==> src/rtl/watch_pkg.sv <==
// Shared watch definitions: field select encodings, field ranges and widths.
// Used by the control unit, this datapath and the FND formatter.
package watch_pkg;

    typedef enum logic [1:0] {
        TIME_MSEC = 2'd0,
        TIME_SEC  = 2'd1,
        TIME_MIN  = 2'd2,
        TIME_HOUR = 2'd3
    } time_sel_e;

    localparam int unsigned MSEC_MAX = 99;
    localparam int unsigned SEC_MAX  = 59;
    localparam int unsigned MIN_MAX  = 59;
    localparam int unsigned HOUR_MAX = 23;

    localparam int unsigned MSEC_W = 7;
    localparam int unsigned SEC_W  = 6;
    localparam int unsigned MIN_W  = 6;
    localparam int unsigned HOUR_W = 5;

    localparam int unsigned FIELD_N    = 4;
    localparam int unsigned BLINK_W    = 5;
    localparam int unsigned BLINK_WRAP = 24;

    // One-hot field mask, bit0 msec .. bit3 hour.
    function automatic logic [FIELD_N-1:0] sel_onehot(input logic [1:0] sel);
        sel_onehot = 4'b0001 << sel;
    endfunction

endpackage

==> src/rtl/watch_field_cnt.sv <==
// Modulo-(MAX+1) field counter: manual up/dn step has priority over the time-base inc.
// carry_c fires only when an inc wraps MAX back to 0.
module watch_field_cnt #(
    parameter int unsigned MAX = 59,
    parameter int unsigned W   = 6
) (
    input  logic         clk,
    input  logic         rst,
    input  logic         inc,
    input  logic         up,
    input  logic         dn,
    output logic [W-1:0] q,
    output logic         carry_c
);

    localparam logic [W-1:0] MAX_V = W'(MAX);

    logic         at_max;
    logic         at_zero;
    logic [W-1:0] q_next;

    assign at_max  = (q == MAX_V);
    assign at_zero = (q == '0);
    assign carry_c = inc & ~up & ~dn & at_max;

    always_comb begin
        q_next = q;
        if (up) begin
            q_next = at_max ? '0 : q + W'(1);
        end else if (dn) begin
            q_next = at_zero ? MAX_V : q - W'(1);
        end else if (inc) begin
            q_next = at_max ? '0 : q + W'(1);
        end
    end

    always_ff @(posedge clk or posedge rst) begin
        if (rst) begin
            q <= '0;
        end else begin
            q <= q_next;
        end
    end

endmodule

==> src/rtl/watch_dp.sv <==
// Watch timekeeping datapath: free-running hh:mm:ss.cc clock with one-step field adjust.
// Optional display blink of the selected field when WATCH_BLINK_EN is defined.
module watch_dp
    import watch_pkg::*;
#(
    parameter int unsigned CLK_FREQ_HZ = 100_000_000,
    parameter int unsigned TICK_HZ     = 100
) (
    input  logic        clk,
    input  logic        rst,
    input  logic [1:0]  i_time_select,
    input  logic [1:0]  i_up_down,
    output logic [6:0]  o_msec,
    output logic [5:0]  o_sec,
    output logic [5:0]  o_min,
    output logic [4:0]  o_hour,
    output logic [3:0]  o_blink_mask
);

    localparam int unsigned DIV   = CLK_FREQ_HZ / TICK_HZ;
    localparam int unsigned PRE_W = (DIV > 1) ? $clog2(DIV) : 1;

    logic [PRE_W-1:0]   prescaler;
    logic               tick;
    logic               tick_pending;
    logic               prev_up;
    logic               prev_dn;
    logic               up_edge;
    logic               dn_edge;
    logic               any_edge;
    logic               adj_up;
    logic               adj_dn;
    logic               advance;
    logic [FIELD_N-1:0] sel_oh;
    logic [FIELD_N-1:0] step_up;
    logic [FIELD_N-1:0] step_dn;
    logic               msec_carry;
    logic               sec_carry;
    logic               min_carry;
    logic               hour_carry;

    assign tick = (prescaler == PRE_W'(DIV - 1));

    always_ff @(posedge clk or posedge rst) begin
        if (rst) begin
            prescaler <= '0;
        end else begin
            prescaler <= tick ? '0 : prescaler + PRE_W'(1);
        end
    end

    // Button edge detection; inputs are already debounced and synchronous.
    assign up_edge  = i_up_down[1] & ~prev_up;
    assign dn_edge  = i_up_down[0] & ~prev_dn;
    assign any_edge = up_edge | dn_edge;
    assign adj_up   = up_edge & ~dn_edge;
    assign adj_dn   = dn_edge & ~up_edge;

    always_ff @(posedge clk or posedge rst) begin
        if (rst) begin
            prev_up <= 1'b0;
            prev_dn <= 1'b0;
        end else begin
            prev_up <= i_up_down[1];
            prev_dn <= i_up_down[0];
        end
    end

    // Any button-edge cycle holds every field still, so a coinciding tick waits a cycle.
    assign advance = (tick | tick_pending) & ~any_edge;

    always_ff @(posedge clk or posedge rst) begin
        if (rst) begin
            tick_pending <= 1'b0;
        end else begin
            tick_pending <= (tick | tick_pending) & any_edge;
        end
    end

    assign sel_oh  = sel_onehot(i_time_select);
    assign step_up = sel_oh & {FIELD_N{adj_up}};
    assign step_dn = sel_oh & {FIELD_N{adj_dn}};

    watch_field_cnt #(.MAX(MSEC_MAX), .W(MSEC_W)) u_msec (
        .clk     (clk),
        .rst     (rst),
        .inc     (advance),
        .up      (step_up[TIME_MSEC]),
        .dn      (step_dn[TIME_MSEC]),
        .q       (o_msec),
        .carry_c (msec_carry)
    );

    watch_field_cnt #(.MAX(SEC_MAX), .W(SEC_W)) u_sec (
        .clk     (clk),
        .rst     (rst),
        .inc     (msec_carry),
        .up      (step_up[TIME_SEC]),
        .dn      (step_dn[TIME_SEC]),
        .q       (o_sec),
        .carry_c (sec_carry)
    );

    watch_field_cnt #(.MAX(MIN_MAX), .W(MIN_W)) u_min (
        .clk     (clk),
        .rst     (rst),
        .inc     (sec_carry),
        .up      (step_up[TIME_MIN]),
        .dn      (step_dn[TIME_MIN]),
        .q       (o_min),
        .carry_c (min_carry)
    );

    // Hour wraps silently; its carry has no consumer.
    watch_field_cnt #(.MAX(HOUR_MAX), .W(HOUR_W)) u_hour (
        .clk     (clk),
        .rst     (rst),
        .inc     (min_carry),
        .up      (step_up[TIME_HOUR]),
        .dn      (step_dn[TIME_HOUR]),
        .q       (o_hour),
        .carry_c (hour_carry)
    );

`ifdef WATCH_BLINK_EN
    logic [BLINK_W-1:0] blink_cnt;
    logic               blink_phase;

    // Phase flips every BLINK_WRAP+1 ticks; a press restarts it so the field shows at once.
    always_ff @(posedge clk or posedge rst) begin
        if (rst) begin
            blink_cnt   <= '0;
            blink_phase <= 1'b0;
        end else if (any_edge) begin
            blink_cnt   <= '0;
            blink_phase <= 1'b0;
        end else if (advance) begin
            if (blink_cnt == BLINK_W'(BLINK_WRAP)) begin
                blink_cnt   <= '0;
                blink_phase <= ~blink_phase;
            end else begin
                blink_cnt <= blink_cnt + BLINK_W'(1);
            end
        end
    end

    always_ff @(posedge clk or posedge rst) begin
        if (rst) begin
            o_blink_mask <= '0;
        end else begin
            o_blink_mask <= sel_oh & {FIELD_N{blink_phase}};
        end
    end
`else
    assign o_blink_mask = '0;
`endif

endmodule

==> config.mk <==
export PLATFORM = ihp-sg13g2
export DESIGN_NAME = watch_dp
export DESIGN_NICKNAME = d
export VERILOG_FILES = /design/src/rtl/watch_pkg.sv /design/src/rtl/watch_field_cnt.sv /design/src/rtl/watch_dp.sv
export SDC_FILE = /design/constraint.sdc
export NUM_CORES = 1
export LEC_CHECK = 0
export ABC_AREA = 1
export BUFFER_PORTS_ARGS = -buffer_cell sg13g2_buf_2
export CAP_MARGIN = 30
export CORE_ASPECT_RATIO = 0.75
export CORE_MARGIN = 20
export CORE_UTILIZATION = 55
export CTS_CLUSTER_DIAMETER = 80
export CTS_CLUSTER_SIZE = 7
export DETAILED_ROUTE_END_ITERATION = 6
export GPL_TIMING_DRIVEN = 1
export PLACE_DENSITY = 0.87
export SETUP_SLACK_MARGIN = 0.5
export SLEW_MARGIN = 20
export SYNTH_ARGS = -nofsm -noshare
export SYNTH_HDL_FRONTEND = slang
export SYNTH_SLANG_ARGS = --single-unit
==> constraint.sdc <==
create_clock -name clk -period 3.1 [get_ports clk]
set_input_delay 0.155 -clock clk [delete_from_list [all_inputs] [get_ports clk]]
set_output_delay 0.155 -clock clk [all_outputs]
set_load 0.02 [all_outputs]
Word level (Yosys, flattened, before mapping). Cells that the tools add are included.

Register bits: 47. Logic and storage cells: 82. Output and inout port bits: 28.

Add/subtract/negate cells: 9. Reduce and logical (&&, ||, !) cells: 8. Mux-type cells: 21. Bitwise gates (word level): 30. Eq/ne operators: 5. Shift-type cells: 1.

Operator list (count): 2-to-1 mux 6 bit (10); 2-to-1 mux 7 bit (5); 2-to-1 mux 5 bit (5); adder 20 x 1 -> 20 bit, second input constant (1); == test 20 bit, second input constant (1); 2-to-1 mux 20 bit (1); AND 1 bit (15); adder 6 x 1 -> 6 bit, second input constant (2); == test 6 bit, second input constant (2); zero test 6 bit (2); nonzero test 3 bit (4); subtractor 6 x 1 -> 6 bit, second input constant (2); NOT 1 bit (11); AND 4 bit (2); adder 7 x 1 -> 7 bit, second input constant (1); == test 7 bit, second input constant (1); zero test 7 bit (1); subtractor 7 x 1 -> 7 bit, second input constant (1); adder 5 x 1 -> 5 bit, second input constant (1); == test 5 bit, second input constant (1); zero test 5 bit (1); subtractor 5 x 1 -> 5 bit, second input constant (1); << shifter 1 x 2 -> 4 bit, first input constant (1); OR 1 bit (2).

Depth between registers and ports, before layout. Gate-level depths: netlist of the first run.

Depth in word-level cells: 18. Mapped depth: 14. Depth with buffers taken out: 13.

By module. From an unflattened synthesis of the first run, not the netlist that was laid out.

Cell total of the unflattened synthesis: 390. Area, all modules: 5299.7 um^2.

Modules (own cells, without submodules): watch_dp (area each 1965.0 um^2, cells an instance 118, times used 1); watch_field_cnt (u_min ...) (area each 852.8 um^2, cells an instance 71, times used 2); watch_field_cnt (u_msec) (area each 945.2 um^2, cells an instance 74, times used 1); watch_field_cnt (u_hour) (area each 684.0 um^2, cells an instance 56, times used 1).

Worst setup path after synthesis of the first run. No wires, ideal clock.

Path type: flip-flop to flip-flop. Start point: reg prescaler[0]. End point: reg prescaler[18]. Setup slack: 1.604 ns. Path buffers: 0. Arrival time: 1.377 ns. Cell stages (with the launch flop): 10. Library setup time: 0.119 ns. Period minus slack after synthesis: 1.496 ns. Required time: 2.981 ns. Path through: dfrbpq_1 nand2_2 nor3_2 nand4_1 nor3_2 nand4_1 nor3_2 nand3_1 nand2_1 nor2b_2.

Word-level cells in the longest chain between the ends: 2. Elaborated cells between the ends (all ways): 3. Those cells by class: add/sub (1); eq/ne (1); mux (1).

RTL lines: start, declared (RTL line watch_dp.sv:23) `logic [PRE_W-1:0] prescaler;`; start signal, assigned (RTL line watch_dp.sv:48) `prescaler <= tick ? '0 : prescaler + PRE_W'(1);`; adder 20 x 1 -> 20 bit / == test 20 bit (equally long branches) (RTL line watch_dp.sv:48, watch_dp.sv:42); 2-to-1 mux 20 bit * (RTL line watch_dp.sv:48).

Mark *: on every way between the ends. The rest lies on a longest branch, timed or not. A chain may end at the register's enable or synchronous reset.

Worst setup path in the final report of the first run.
Start point: reg prescaler[0]. End point: reg u_min.q[1].

Word-level cells in the longest chain between the ends: 10.

RTL lines: == test 20 bit (RTL line watch_dp.sv:42) `assign tick = (prescaler == PRE_W'(DIV - 1));`; OR 1 bit (RTL line watch_dp.sv:70) `assign advance = (tick | tick_pending) & ~any_edge;`; AND 1 bit (RTL line watch_dp.sv:70); AND 1 bit (6 in series) (RTL line watch_field_cnt.sv:24) `assign carry_c = inc & ~up & ~dn & at_max;`; nonzero test 3 bit (no line); end signal, assigned (RTL line watch_field_cnt.sv:41) `q <= q_next;`; end, declared (RTL line watch_field_cnt.sv:12) `output logic [W-1:0] q,`.

Every way passes these cells.

==> metrics.md, run 1 <==
| Metric | Value |
|---|---|
| Clock Skews | `0.00568 ns` |
| Worst Path Max Fanout | `8` |
| Clock root cell | `buf_4` |
| Metal2 Wirelength | `4.20 mm` |
| CTS tree | `done` |
| PwrDens | `352 nW/um2` |
| CP arrival | `2.01 ns` |
| Layout cell share with drive strength beyond 1 | `0.110` |
| Syn-to-layout area delta | `9.43%` |
| #FFs+latches synth | `47` |
| Fin crit period | `1.89 ns` |
| Max-fanout violation count | `0` |
| Ports | `34` |
| Dpl hpwl | `6.35 mm` |
| Overall global routing resource usage | `0.0635` |
| Starting DRT DRC Count | `86` |
| Leakage | `0.201 uW` |
| Commonest cells after routing, fill and taps aside | `nand2_1, inv_1, dfrbpq_1` |
| Buffers on Ports | `29` |
| Largest family of logic cells by synthesized area | `simple AND/OR/NAND/NOR gates` |
| Via-per-instance ratio | `5.87` |
| Worst Setup Start Kind | `flip-flop` |
| Syn Inst Count | `344` |
| # clock sinks | `47` |
| Gpl congestion | `0.501` |
| Fin Setup TNS | `0 ns` |
| Synth warnings | `1` |
| Die width | `148 um` |
| Uppermost layer routed | `Metal4` |
| N_diodes | `0` |
| DRT antenna net count | `0` |
| Die Footprint | `18000 um2` |
| Largest net degree at the start of global routing | `9` |
| Global-route wire length before repair | `13.1 mm` |
| F_max | `528 MHz` |
| Metal4 wire len | `154 um` |
| Mux share of post-synthesis cell area | `0.00374` |
| FF-to-FF path depth | `12` |
| Simple-gate area share of the yosys netlist | `0.281` |
| Row count | `20` |
| WP data required | `3.21 ns` |
| Worst min path class | `in2reg` |
| Routed WL | `7.92 mm` |
| Crit Path Category | `reg2reg` |
| Most common cell after layout, fill and taps aside | `nand2_1` |
| H-tree level count | `3` |
| Avg Inst Size Synth | `14.1 um2` |
| Ratio of final minimum period to clock period | `0.611` |
| Maximum vdd drop | `4880 uV` |
| Setup Viol. Count Final | `0` |
| Initial antenna violation count | `0` |
| Final slew viol count | `0` |
| Chip height | `121 um` |
| Unique cell type count in the Yosys netlist | `26` |
| Dominant cell type by area after synthesis | `dfrbpq_1` |
| First drt pass iteration count | `4` |
| Routed len/inst | `20.3 um` |
| Via Count | `2289` |
| Metal3 wire len | `3.57 mm` |
| Clk slew on worst S/H paths | `0.04 ns` |
| Netlist Area Pre-Place | `4850 um2` |
| Smallest hold slack | `0.0259 ns` |
| CORE AREA | `8160 um2` |
| Worst slew margin | `0.853` |
| Finished Layout Cells | `390` |
| Via count of the first global-routing pass | `2279` |
| DRC violations left | `0` |
| Post-synthesis compound-gate area fraction | `0.0916` |
| Initial core utilization | `0.594` |
| Post-CTS setup buffer count | `0` |
| Placed Instances | `379` |
| Status | `completed` |
| Final hold viol count | `0` |
| CP endpoint kind | `flip-flop` |
| RSZ-0062 raised after global routing | `false` |
| Post-synth top area share | `0.475` |
| Later-pin clock latency in the skew report | `0.23 ns` |
| Area contributors post-synth | `dfrbpq_1, nand2_1, inv_1` |
| Main synth FF type | `dfrbpq_1` |
| Overall overflow remaining after global route | `0` |
| Actual slew at the worst max-slew pin | `0.368 ns` |
| Max_cap viols | `0` |
| Filler cells | `424` |
| Cts bufs inserted | `9` |
| Hold Path Stages | `1` |
| Final nets | `397` |
| Register area share after synthesis | `0.475` |
| Tap cells | `0` |
| Max Buffers Root-to-Sink | `2` |
| Xor and xnor area share after synthesis | `0.0808` |
critical path, cell delays in order, from the launching register on:
cell and delay (ns):
dfrbpq_1 0.21, nand2_2 0.09, nor3_2 0.15, nand2_1 0.12, nor2b_1 0.10, nand4_1 0.33, nand2_1 0.09, nand2_1 0.08
nor2_1 0.11, nand2_1 0.07, nand2_1 0.09, buf_1 0.16, mux2_1 0.18
final cells by class:
type,count,area [um2],share of cell area
sequential,47,2300,0.434
tie,4,29.0,0.00547
multi-input combinational,239,2220,0.418
timing repair buffer,38,337,0.0636
clock inverter,1,5.44,0.00103
inverter,52,283,0.0533
clock buffer,9,131,0.0246
state kept, by name (all words and copies together), names as in the netlist:
name	count
u_min.q	6
u_hour.q	5
tick_pending	1
u_sec.q	6
prev_dn	1
prescaler	20
u_msec.q	7
prev_up	1
routing by layer:
layer / up-vias / track usage
Metal1: 1230 / -
Metal2: 1020 / 0.165
Metal3: 39 / 0.0983
Metal4: 0 / 0
Metal5: - / 0
final timing paths:
check,startpoint,endpoint,slack (ns)
worst max-delay path,prescaler[0]$_DFF_PP0_,u_min.q[1]$_DFFE_PP0P_,1.21
worst min-delay path,i_up_down[1],prev_up$_DFF_PP0_,0.03
worst max register to register,prescaler[0]$_DFF_PP0_,u_min.q[1]$_DFFE_PP0P_,1.21
worst min register to register,prescaler[0]$_DFF_PP0_,prescaler[0]$_DFF_PP0_,0.28
max in group asynchronous,rst,u_min.q[2]$_DFFE_PP0P_,2.14
min in group asynchronous,rst,u_msec.q[4]$_DFFE_PP0P_,0.19
synthesized netlist by cell type, drive strengths merged, types with 2 or more instances:
cell type / number
buf: 5
a21oi: 17
nand2: 62
nor4: 4
inv: 52
nand2b: 4
nor3: 15
and3: 3
and2: 5
xnor2: 18
o21ai: 28
nor2: 37
dfrbpq: 47
xor2: 9
a22oi: 2
nor2b: 10
nand4: 8
nand3: 14
power by group:
group / internal (uW) / switching, uW
registers: 996 / 100
logic: 220 / 318
clock network: 108 / 124
total: 1320 / 542
repair_timing:
item | 4_1_cts | 5_1_grt
hold buffers | 0 | 1
resized for setup | 0 | 0
hold endpoints to repair | 0 | 1
cells by family after synthesis:
family / count (synthesis)
DFF: 47
and+or+nand+nor: 163
xor gates and xnor gates: 27
other: 1
AOI/OAI and AO/OA: 48
muxes: 1
buffers and inverters: 57
through the flow:
stage               instance area, um2   util  setup slack, ns  power [uW]
floorplan                         4870      -             1.60        1460
global placement                  5150  0.631             1.29        1620
detailed placement                5150  0.631             1.20        1640
CTS                               5290  0.648             1.19        1870
global route                      5310  0.650            0.962        1970
finish                            5310  0.650             1.21        1870
No activity file was read; power rests on OpenSTA's default activity.
==> run 2, diff against run 1 <==
--- a/config.mk
+++ b/config.mk
@@ -10,7 +10,7 @@
 export CAP_MARGIN = 30
 export CORE_ASPECT_RATIO = 0.75
 export CORE_MARGIN = 20
-export CORE_UTILIZATION = 55
+export CORE_UTILIZATION = 53
 export CTS_CLUSTER_DIAMETER = 80
 export CTS_CLUSTER_SIZE = 7
 export DETAILED_ROUTE_END_ITERATION = 6
==> constraint.sdc (replaced) <==
create_clock -name clk -period 1.6 [get_ports clk]
set_input_delay 0.08 -clock clk [delete_from_list [all_inputs] [get_ports clk]]
set_output_delay 0.08 -clock clk [all_outputs]
set_load 0.02 [all_outputs]
==> run 2 against run 1 <==
The run now ends with negative setup slack unresolved. First-iteration DRC count increased by 130%. Maximum frequency increased by 14%. Count of clock-buffer cells in the layout grew 6. Critical path type unchanged. Largest cell class is now multi-input gates. Largest power group unchanged. Highest routed layer unchanged.
==> metrics.md, run 2 (synthesis gave the netlist of run 1 again) <==
| Metric | Value |
|---|---|
| Final slew viol count | `0 (unchanged)` |
| Chip height | `123 um (+1.3%)` |
| Max-fanout violation count | `0 (unchanged)` |
| DRC violations left | `0 (unchanged)` |
| CP Launch Point | `prescaler[2]$_DFF_PP0_` |
| Slowest CP cell | `dfrbpq_2` |
| Max Buffers Root-to-Sink | `2 (unchanged)` |
| CP arrival | `1.77 ns (-0.24 ns)` |
| Max incr delay on CP | `0.20 ns (-0.13 ns)` |
| Cts bufs inserted | `9 (unchanged)` |
| Metal2 usage | `0.204 (+0.0391)` |
| First drt pass iteration count | `4 (unchanged)` |
| Status | `finished, violations left` |
| PwrDens | `599 nW/um2 (+70%)` |
| Most flop-heavy register | `prescaler` |
| Maximum vdd drop | `8240 uV (+69%)` |
| Post-route design area | `6320 um2 (+19%)` |
| Smallest hold slack | `0.110 ns (+0.0839 ns)` |
| Syn-to-layout area delta | `30.3%` |
| Worst R2R Start | `prescaler[2]$_DFF_PP0_` |
| FF-to-FF path depth | `18 (+6)` |
| Actual slew at the worst max-slew pin | `0.248 ns (-0.121 ns)` |
| Layout cell share with drive strength beyond 1 | `0.259 (+0.148)` |
| F_max | `600 MHz (+14%)` |
| Worst-path cell chain | `inv_2, nor3_2, buf_1, nand2_2, buf_1, buf_1, buf_1, buf_2, buf_1, buf_1, buf_1, buf_1, buf_1, buf_1, buf_2, buf_2, buf_2, xnor2_1` |
| Buffers on Ports | `29 (unchanged)` |
| Routed WL | `11.3 mm (+43%)` |
| Commonest cells after routing, fill and taps aside | `buf_1, buf_2, inv_1` |
| Row count | `21 (+5.0%)` |
| Failing checks | `negative setup slack` |
| Most used routing layer | `Metal2` |
| Overall global routing resource usage | `0.0778 (+0.0143)` |
| CP endpoint kind | `flip-flop` |
| # clock sinks | `47 (unchanged)` |
| Multi-input logic area | `2400 um2 (+8.0%)` |
| Filler cells | `377 (-11%)` |
| Clock Skews | `0.00783 ns (+0.00216 ns)` |
| Later-pin clock latency in the skew report | `0.24 ns (about the same)` |
| Via Count | `2823 (+23%)` |
| WP data required | `1.70 ns (-1.51 ns)` |
| Initial core utilization | `0.556 (-0.0382)` |
| Dpl hpwl | `6.62 mm (+4.2%)` |
| Final worst setup slack | `-0.0670 ns (-1.27 ns)` |
| Max_cap viols | `0 (unchanged)` |
| Via-per-instance ratio | `6.03 (+2.8%)` |
| Post-DP Area | `5240 um2 (+1.7%)` |
| Global-route wire length before repair | `16.3 mm (+25%)` |
| Worst R2R End | `prescaler[5]$_DFF_PP0_` |
| RSZ-0062 raised after global routing | `true` |
| CORE AREA | `8730 um2 (+6.9%)` |
| Largest registers | `prescaler x20, u_msec.q x7` |
| Leakage | `0.199 uW (-1.1%)` |
| Routed len/inst | `24.2 um (+19%)` |
| Worst min path class | `in2async` |
| Most common cell after layout, fill and taps aside | `buf_1` |
| CTS tree | `done` |
| Via count of the first global-routing pass | `2671 (+17%)` |
| Setup Viol. Count Final | `5 (+5)` |
| Critical Path End | `prescaler[5]$_DFF_PP0_` |
| FF/Latch Area | `2310 um2 (+0.24%)` |
| Power Total | `3780 uW (+100%)` |
| Worst Path Max Fanout | `2 (-6)` |
| R2r setup slk | `-0.07 ns (-1.27 ns)` |
| Largest net degree at the start of global routing | `9 (unchanged)` |
| Initial antenna violation count | `0 (unchanged)` |
| Final nets | `469 (+18%)` |
| Starting DRT DRC Count | `195 (+130%)` |
| Number of flip-flops in the largest register | `20 (unchanged)` |
| H-tree level count | `3 (unchanged)` |
| Crit Path Category | `reg2reg` |
| Routing usage on Metal3 | `0.111 (+0.0125)` |
| Final hold viol count | `0 (unchanged)` |
| CP dominant cell by count | `buf_1` |
| Metal4 track utilization from global routing | `0.00653 (+0.00653)` |
| Ratio of final minimum period to clock period | `1.04 (+0.431)` |
| Die Footprint | `18500 um2 (+2.6%)` |
| Worst Setup Start Kind | `flip-flop` |
| DRT antenna net count | `0 (unchanged)` |
| Overall overflow remaining after global route | `0 (unchanged)` |
| Clk slew on worst S/H paths | `0.05 ns (about the same)` |
| N_diodes | `0 (unchanged)` |
| Gpl congestion | `0.499 (-0.46%)` |
| Tap cells | `0 (unchanged)` |
| Die width | `150 um (+1.4%)` |
| Ports | `34 (unchanged)` |
| Worst slew margin | `0.901 (+0.0481)` |
| Fin crit period | `1.67 ns (-0.227 ns)` |
| Clock root cell | `buf_4` |
[run 2: power breakdown]
part	internal [uW]	total [uW]	switching, uW
logic	454	1120	667
clock network	251	522	272
registers	1930	2140	209
total	2630	3780	1150
[run 2: repair_timing]
action	CTS	global route
setup buffers	44	18
gates resized for setup	27	55
endpoints found under the setup margin	36	40
hold buffers	2	0
hold endpoints to repair	2	0
pin swaps	12	17
[run 2: worst min-delay path by stage]
stage | from | endpoint | slack [ns] | cells past startpoint
3_3_place_gp | i_up_down[0] | prev_dn$_DFF_PP0_ | 0.18 | 1
2_1_floorplan | i_up_down[0] | prev_dn$_DFF_PP0_ | 0.11 | 0
5_1_grt | rst | prescaler[17]$_DFF_PP0_ | 0.08 | 2
4_1_cts | rst | prescaler[17]$_DFF_PP0_ | 0.1 | 2
6_report | rst | prescaler[17]$_DFF_PP0_ | 0.11 | 2
3_5_place_dp | i_up_down[0] | prev_dn$_DFF_PP0_ | 0.18 | 1
[run 2: critical path, delay by kind of cell (launching register included)]
family | cells | cell delay [ns]
buf+inv | 15 | 1.06
flops | 1 | 0.20
xor+xnor | 1 | 0.10
simple gates | 2 | 0.17
[run 2: cell type report]
type / count / area share
Timing Repair Buffer: 110 / 0.175
Inverter: 52 / 0.0474
Sequential cell: 47 / 0.365
Tie cell: 4 / 0.00460
Clock inverter: 1 / 0.000862
Multi-Input combinational cell: 239 / 0.379
Clock buffer: 15 / 0.0276
[run 2: per-layer routing]
layer   wire, um  up-vias
Metal1         -     1387
Metal2      6090     1267
Metal3      4250      169
Metal4      1010        0
Metal5         0        -
[run 2: metrics by stage]
stage                     setup TNS (ns)  utilization  setup WS (ns)  std cells
after floorplan                        0            -          0.118        347
after CTS                              0        0.676         0.0686        450
final                             -0.178        0.724        -0.0670        468
after global routing               -1.11        0.724         -0.147        468
after detailed placement               0        0.601         0.0191        388
after global placement                 0        0.601          0.172        388
==> run 3, diff against run 2 <==
--- a/config.mk
+++ b/config.mk
@@ -9,12 +9,13 @@
 export BUFFER_PORTS_ARGS = -buffer_cell sg13g2_buf_2
 export CAP_MARGIN = 30
 export CORE_ASPECT_RATIO = 0.75
-export CORE_MARGIN = 20
+export CORE_MARGIN = 18
 export CORE_UTILIZATION = 53
 export CTS_CLUSTER_DIAMETER = 80
 export CTS_CLUSTER_SIZE = 7
 export DETAILED_ROUTE_END_ITERATION = 6
 export GPL_TIMING_DRIVEN = 1
+export MAX_ROUTING_LAYER = Metal4
 export PLACE_DENSITY = 0.87
 export SETUP_SLACK_MARGIN = 0.5
 export SLEW_MARGIN = 20
==> run 3 against run 2 <==
The flow still finishes with violations (negative setup slack). Routed wire length fell by 14%. Power decreased by 0.29%. Via count is 7.4% lower. Register-to-register slack lost 0.03 ns. Combinational power about the same. Non-clock buffer count decreased by 20. Setup slack lost 0.026 ns. First-iteration DRC count fell by 1.0%. Maximum frequency down 1.5%. Hold slack got worse by 0.0050 ns. Critical endpoint is now prescaler[4]$_DFF_PP0_.
==> metrics.md, run 3 (synthesis gave the netlist of run 1 again) <==
| Metric | Value |
|---|---|
| Status | `finished, violations left` |
| Failing checks | `negative setup slack` |
| Net Sw Frac | `0.300 (-0.00337)` |
| Routed WL | `9.78 mm (-14%)` |
| Worst min path class | `in2async` |
| Fin crit period | `1.69 ns (+0.0260 ns)` |
| CP endpoint kind | `flip-flop` |
| Int Pwr | `2640 uW (+0.20%)` |
| F_max | `591 MHz (-1.5%)` |
| Most flop-heavy register | `prescaler` |
| Cts bufs inserted | `9 (unchanged)` |
| Max Buffers Root-to-Sink | `2 (unchanged)` |
| N_diodes | `0 (unchanged)` |
| Max_cap viols | `0 (unchanged)` |
| Row count | `21 (unchanged)` |
| Number of flip-flops in the largest register | `20 (unchanged)` |
| Actual slew at the worst max-slew pin | `0.257 ns (+0.00931 ns)` |
| Power share of the clock group | `0.136 (-0.002)` |
| Via count of the first global-routing pass | `2623 (-1.8%)` |
| Initial core utilization | `0.556 (unchanged)` |
| Gpl congestion | `0.602 (+21%)` |
| Overall overflow remaining after global route | `0 (unchanged)` |
| Ports | `34 (unchanged)` |
| H-tree level count | `3 (unchanged)` |
| Final worst setup slack | `-0.0930 ns (-0.0260 ns)` |
| CP dominant cell by count | `buf_1` |
| Via-per-instance ratio | `5.84 (-3.2%)` |
| Commonest cells after routing, fill and taps aside | `buf_2, nand2_1, inv_1, dfrbpq_1, buf_1` |
| First drt pass iteration count | `4 (unchanged)` |
| CP arrival | `1.81 ns (+0.04 ns)` |
| Chip height | `119 um (-3.3%)` |
| Crit Path Category | `reg2reg` |
| Clock Skews | `0.00784 ns (+0.00000369 ns)` |
| Worst Path Max Fanout | `4 (+2)` |
| Max-fanout violation count | `0 (unchanged)` |
| DRC violations left | `0 (unchanged)` |
| Layout cell share with drive strength beyond 1 | `0.257 (-0.00185)` |
| Worst Setup Start Kind | `flip-flop` |
| PwrDens | `617 nW/um2 (+3.1%)` |
| Power Total | `3770 uW (-0.29%)` |
| Overall global routing resource usage | `0.107 (+0.0287)` |
| Largest registers | `prescaler x20, u_msec.q x7` |
| Slowest CP cell | `dfrbpq_2` |
| CORE AREA | `8730 um2 (unchanged)` |
| Maximum vdd drop | `12000 uV (+46%)` |
| Filler cells | `389 (+3.2%)` |
| Die Footprint | `17400 um2 (-5.8%)` |
| Logic pwr share | `0.298 (+0.002)` |
| Worst Path Buf+Inv | `15 (unchanged)` |
| Clk slew on worst S/H paths | `0.05 ns (about the same)` |
| Final slew viol count | `0 (unchanged)` |
| RSZ-0062 raised after global routing | `true` |
| # clock sinks | `47 (unchanged)` |
| Tap cells | `0 (unchanged)` |
| DRT antenna net count | `0 (unchanged)` |
| Starting DRT DRC Count | `193 (-1.0%)` |
| Worst-path cell chain | `nand2_2, nor3_2, buf_1, buf_1, buf_1, buf_1, buf_1, buf_2, buf_2, buf_2, buf_2, buf_1, buf_1, buf_2, buf_8, buf_8, buf_8, xor2_1` |
| Most common cell after layout, fill and taps aside | `buf_2` |
| Syn-to-layout area delta | `26.0%` |
| Worst slew margin | `0.898 (-0.00371)` |
| Smallest hold slack | `0.105 ns (-0.00496 ns)` |
| Dpl hpwl | `6.67 mm (+0.73%)` |
| R2r setup slk | `-0.09 ns (-0.03 ns)` |
| Initial antenna violation count | `0 (unchanged)` |
| Final nets | `449 (-4.3%)` |
| Final hold viol count | `0 (unchanged)` |
| WP data required | `1.71 ns (about the same)` |
| Setup Viol. Count Final | `3 (-2)` |
| Clock root cell | `buf_4` |
| Later-pin clock latency in the skew report | `0.24 ns (about the same)` |
| Worst path top cell family by delay | `buffers and inverters` |
| Max incr delay on CP | `0.19 ns (about the same)` |
| Leakage | `0.208 uW (+4.4%)` |
| Routed len/inst | `21.8 um (-10%)` |
| CTS tree | `done` |
| Largest net degree at the start of global routing | `9 (unchanged)` |
| NetSw | `1130 uW (-1.4%)` |
| Seq pwr share | `0.566 (about the same)` |
| Via Count | `2615 (-7.4%)` |
| Die width | `146 um (-2.7%)` |
| Ratio of final minimum period to clock period | `1.06 (+0.0163)` |
| Buffers on Ports | `29 (unchanged)` |
| Global-route wire length before repair | `15.4 mm (-5.8%)` |
==> run 3: changes by cell type in the layout (fill, tap and decap cells not counted), sizes merged <==
cell,before,now
buf,123,103
==> run 3: what timing repair did <==
action / CTS / global route
pin swaps: 10 / 14
setup buffers: 30 / 12
endpoints found under the hold margin: 2 / 0
setup endpoints to repair: 37 / 39
gates resized for setup: 31 / 43
hold buffers: 2 / 0
==> run 3: final cells by class <==
type,instances,area (um2),area share
Timing Repair Buffer,90,924,0.151
Multi-Input combinational cell,239,2370,0.387
Sequential cell,47,2310,0.378
Inverter,52,307,0.0502
Clock buffer,15,174,0.0285
Clock inverter,1,5.44,0.000890
Tie cell,4,29.0,0.00475
==> run 3: worst register-to-register path: stages (launching register included) <==
cell and delay (ns):
dfrbpq_2 0.19, nand2_2 0.06, nor3_2 0.14, buf_1 0.10, buf_1 0.07, buf_1 0.07
buf_1 0.06, buf_1 0.08, buf_2 0.09, buf_2 0.08, buf_2 0.07, buf_2 0.06
buf_1 0.06, buf_1 0.08, buf_2 0.09, buf_8 0.07, buf_8 0.06, buf_8 0.06
xor2_1 0.08
==> run 3: metal layers <==
| metal | vias to the layer above | track usage | wire, um |
|---|---|---|---|
| Metal3 | 87 | 0.115 | 3930 |
| Metal1 | 1344 | - | - |
| Metal4 | 0 | 0.00272 | 581 |
| Metal5 | - | - | 0 |
| Metal2 | 1184 | 0.200 | 5260 |
==> run 3: power by group through the flow <==
stage / Clock [uW] / Combinational, uW / Sequential, uW
2_1_floorplan: 0 / 579 / 2240
3_3_place_gp: 0 / 1010 / 2130
3_5_place_dp: 0 / 1050 / 2140
4_1_cts: 520 / 1080 / 2130
5_1_grt: 562 / 1230 / 2160
6_report: 513 / 1120 / 2130
==> run 3: final timing paths <==
check / from / end / cells after the start
setup / recovery: prescaler[0]$_DFF_PP0_ / prescaler[4]$_DFF_PP0_ / 18
hold / removal: rst / prescaler[18]$_DFF_PP0_ / 2
setup reg to reg: prescaler[0]$_DFF_PP0_ / prescaler[4]$_DFF_PP0_ / 18
hold reg to reg: prescaler[2]$_DFF_PP0_ / prescaler[2]$_DFF_PP0_ / 1
max in group asynchronous: rst / u_hour.q[0]$_DFFE_PP0P_ / 4
min in group clk: i_up_down[0] / tick_pending$_DFF_PP0_ / 4
==> run 3: through the flow <==
stage	utilization	area, um2	setup WS (ns)	TNS, ns	cells
after detailed placement	0.601	5240	0.0203	0	388
final	0.701	6110	-0.0930	-0.107	448
after global routing	0.701	6110	-0.170	-1.24	448
after floorplan	-	4890	0.118	0	347
after CTS	0.667	5820	0.105	0	436
after global placement	0.601	5240	0.106	0	388
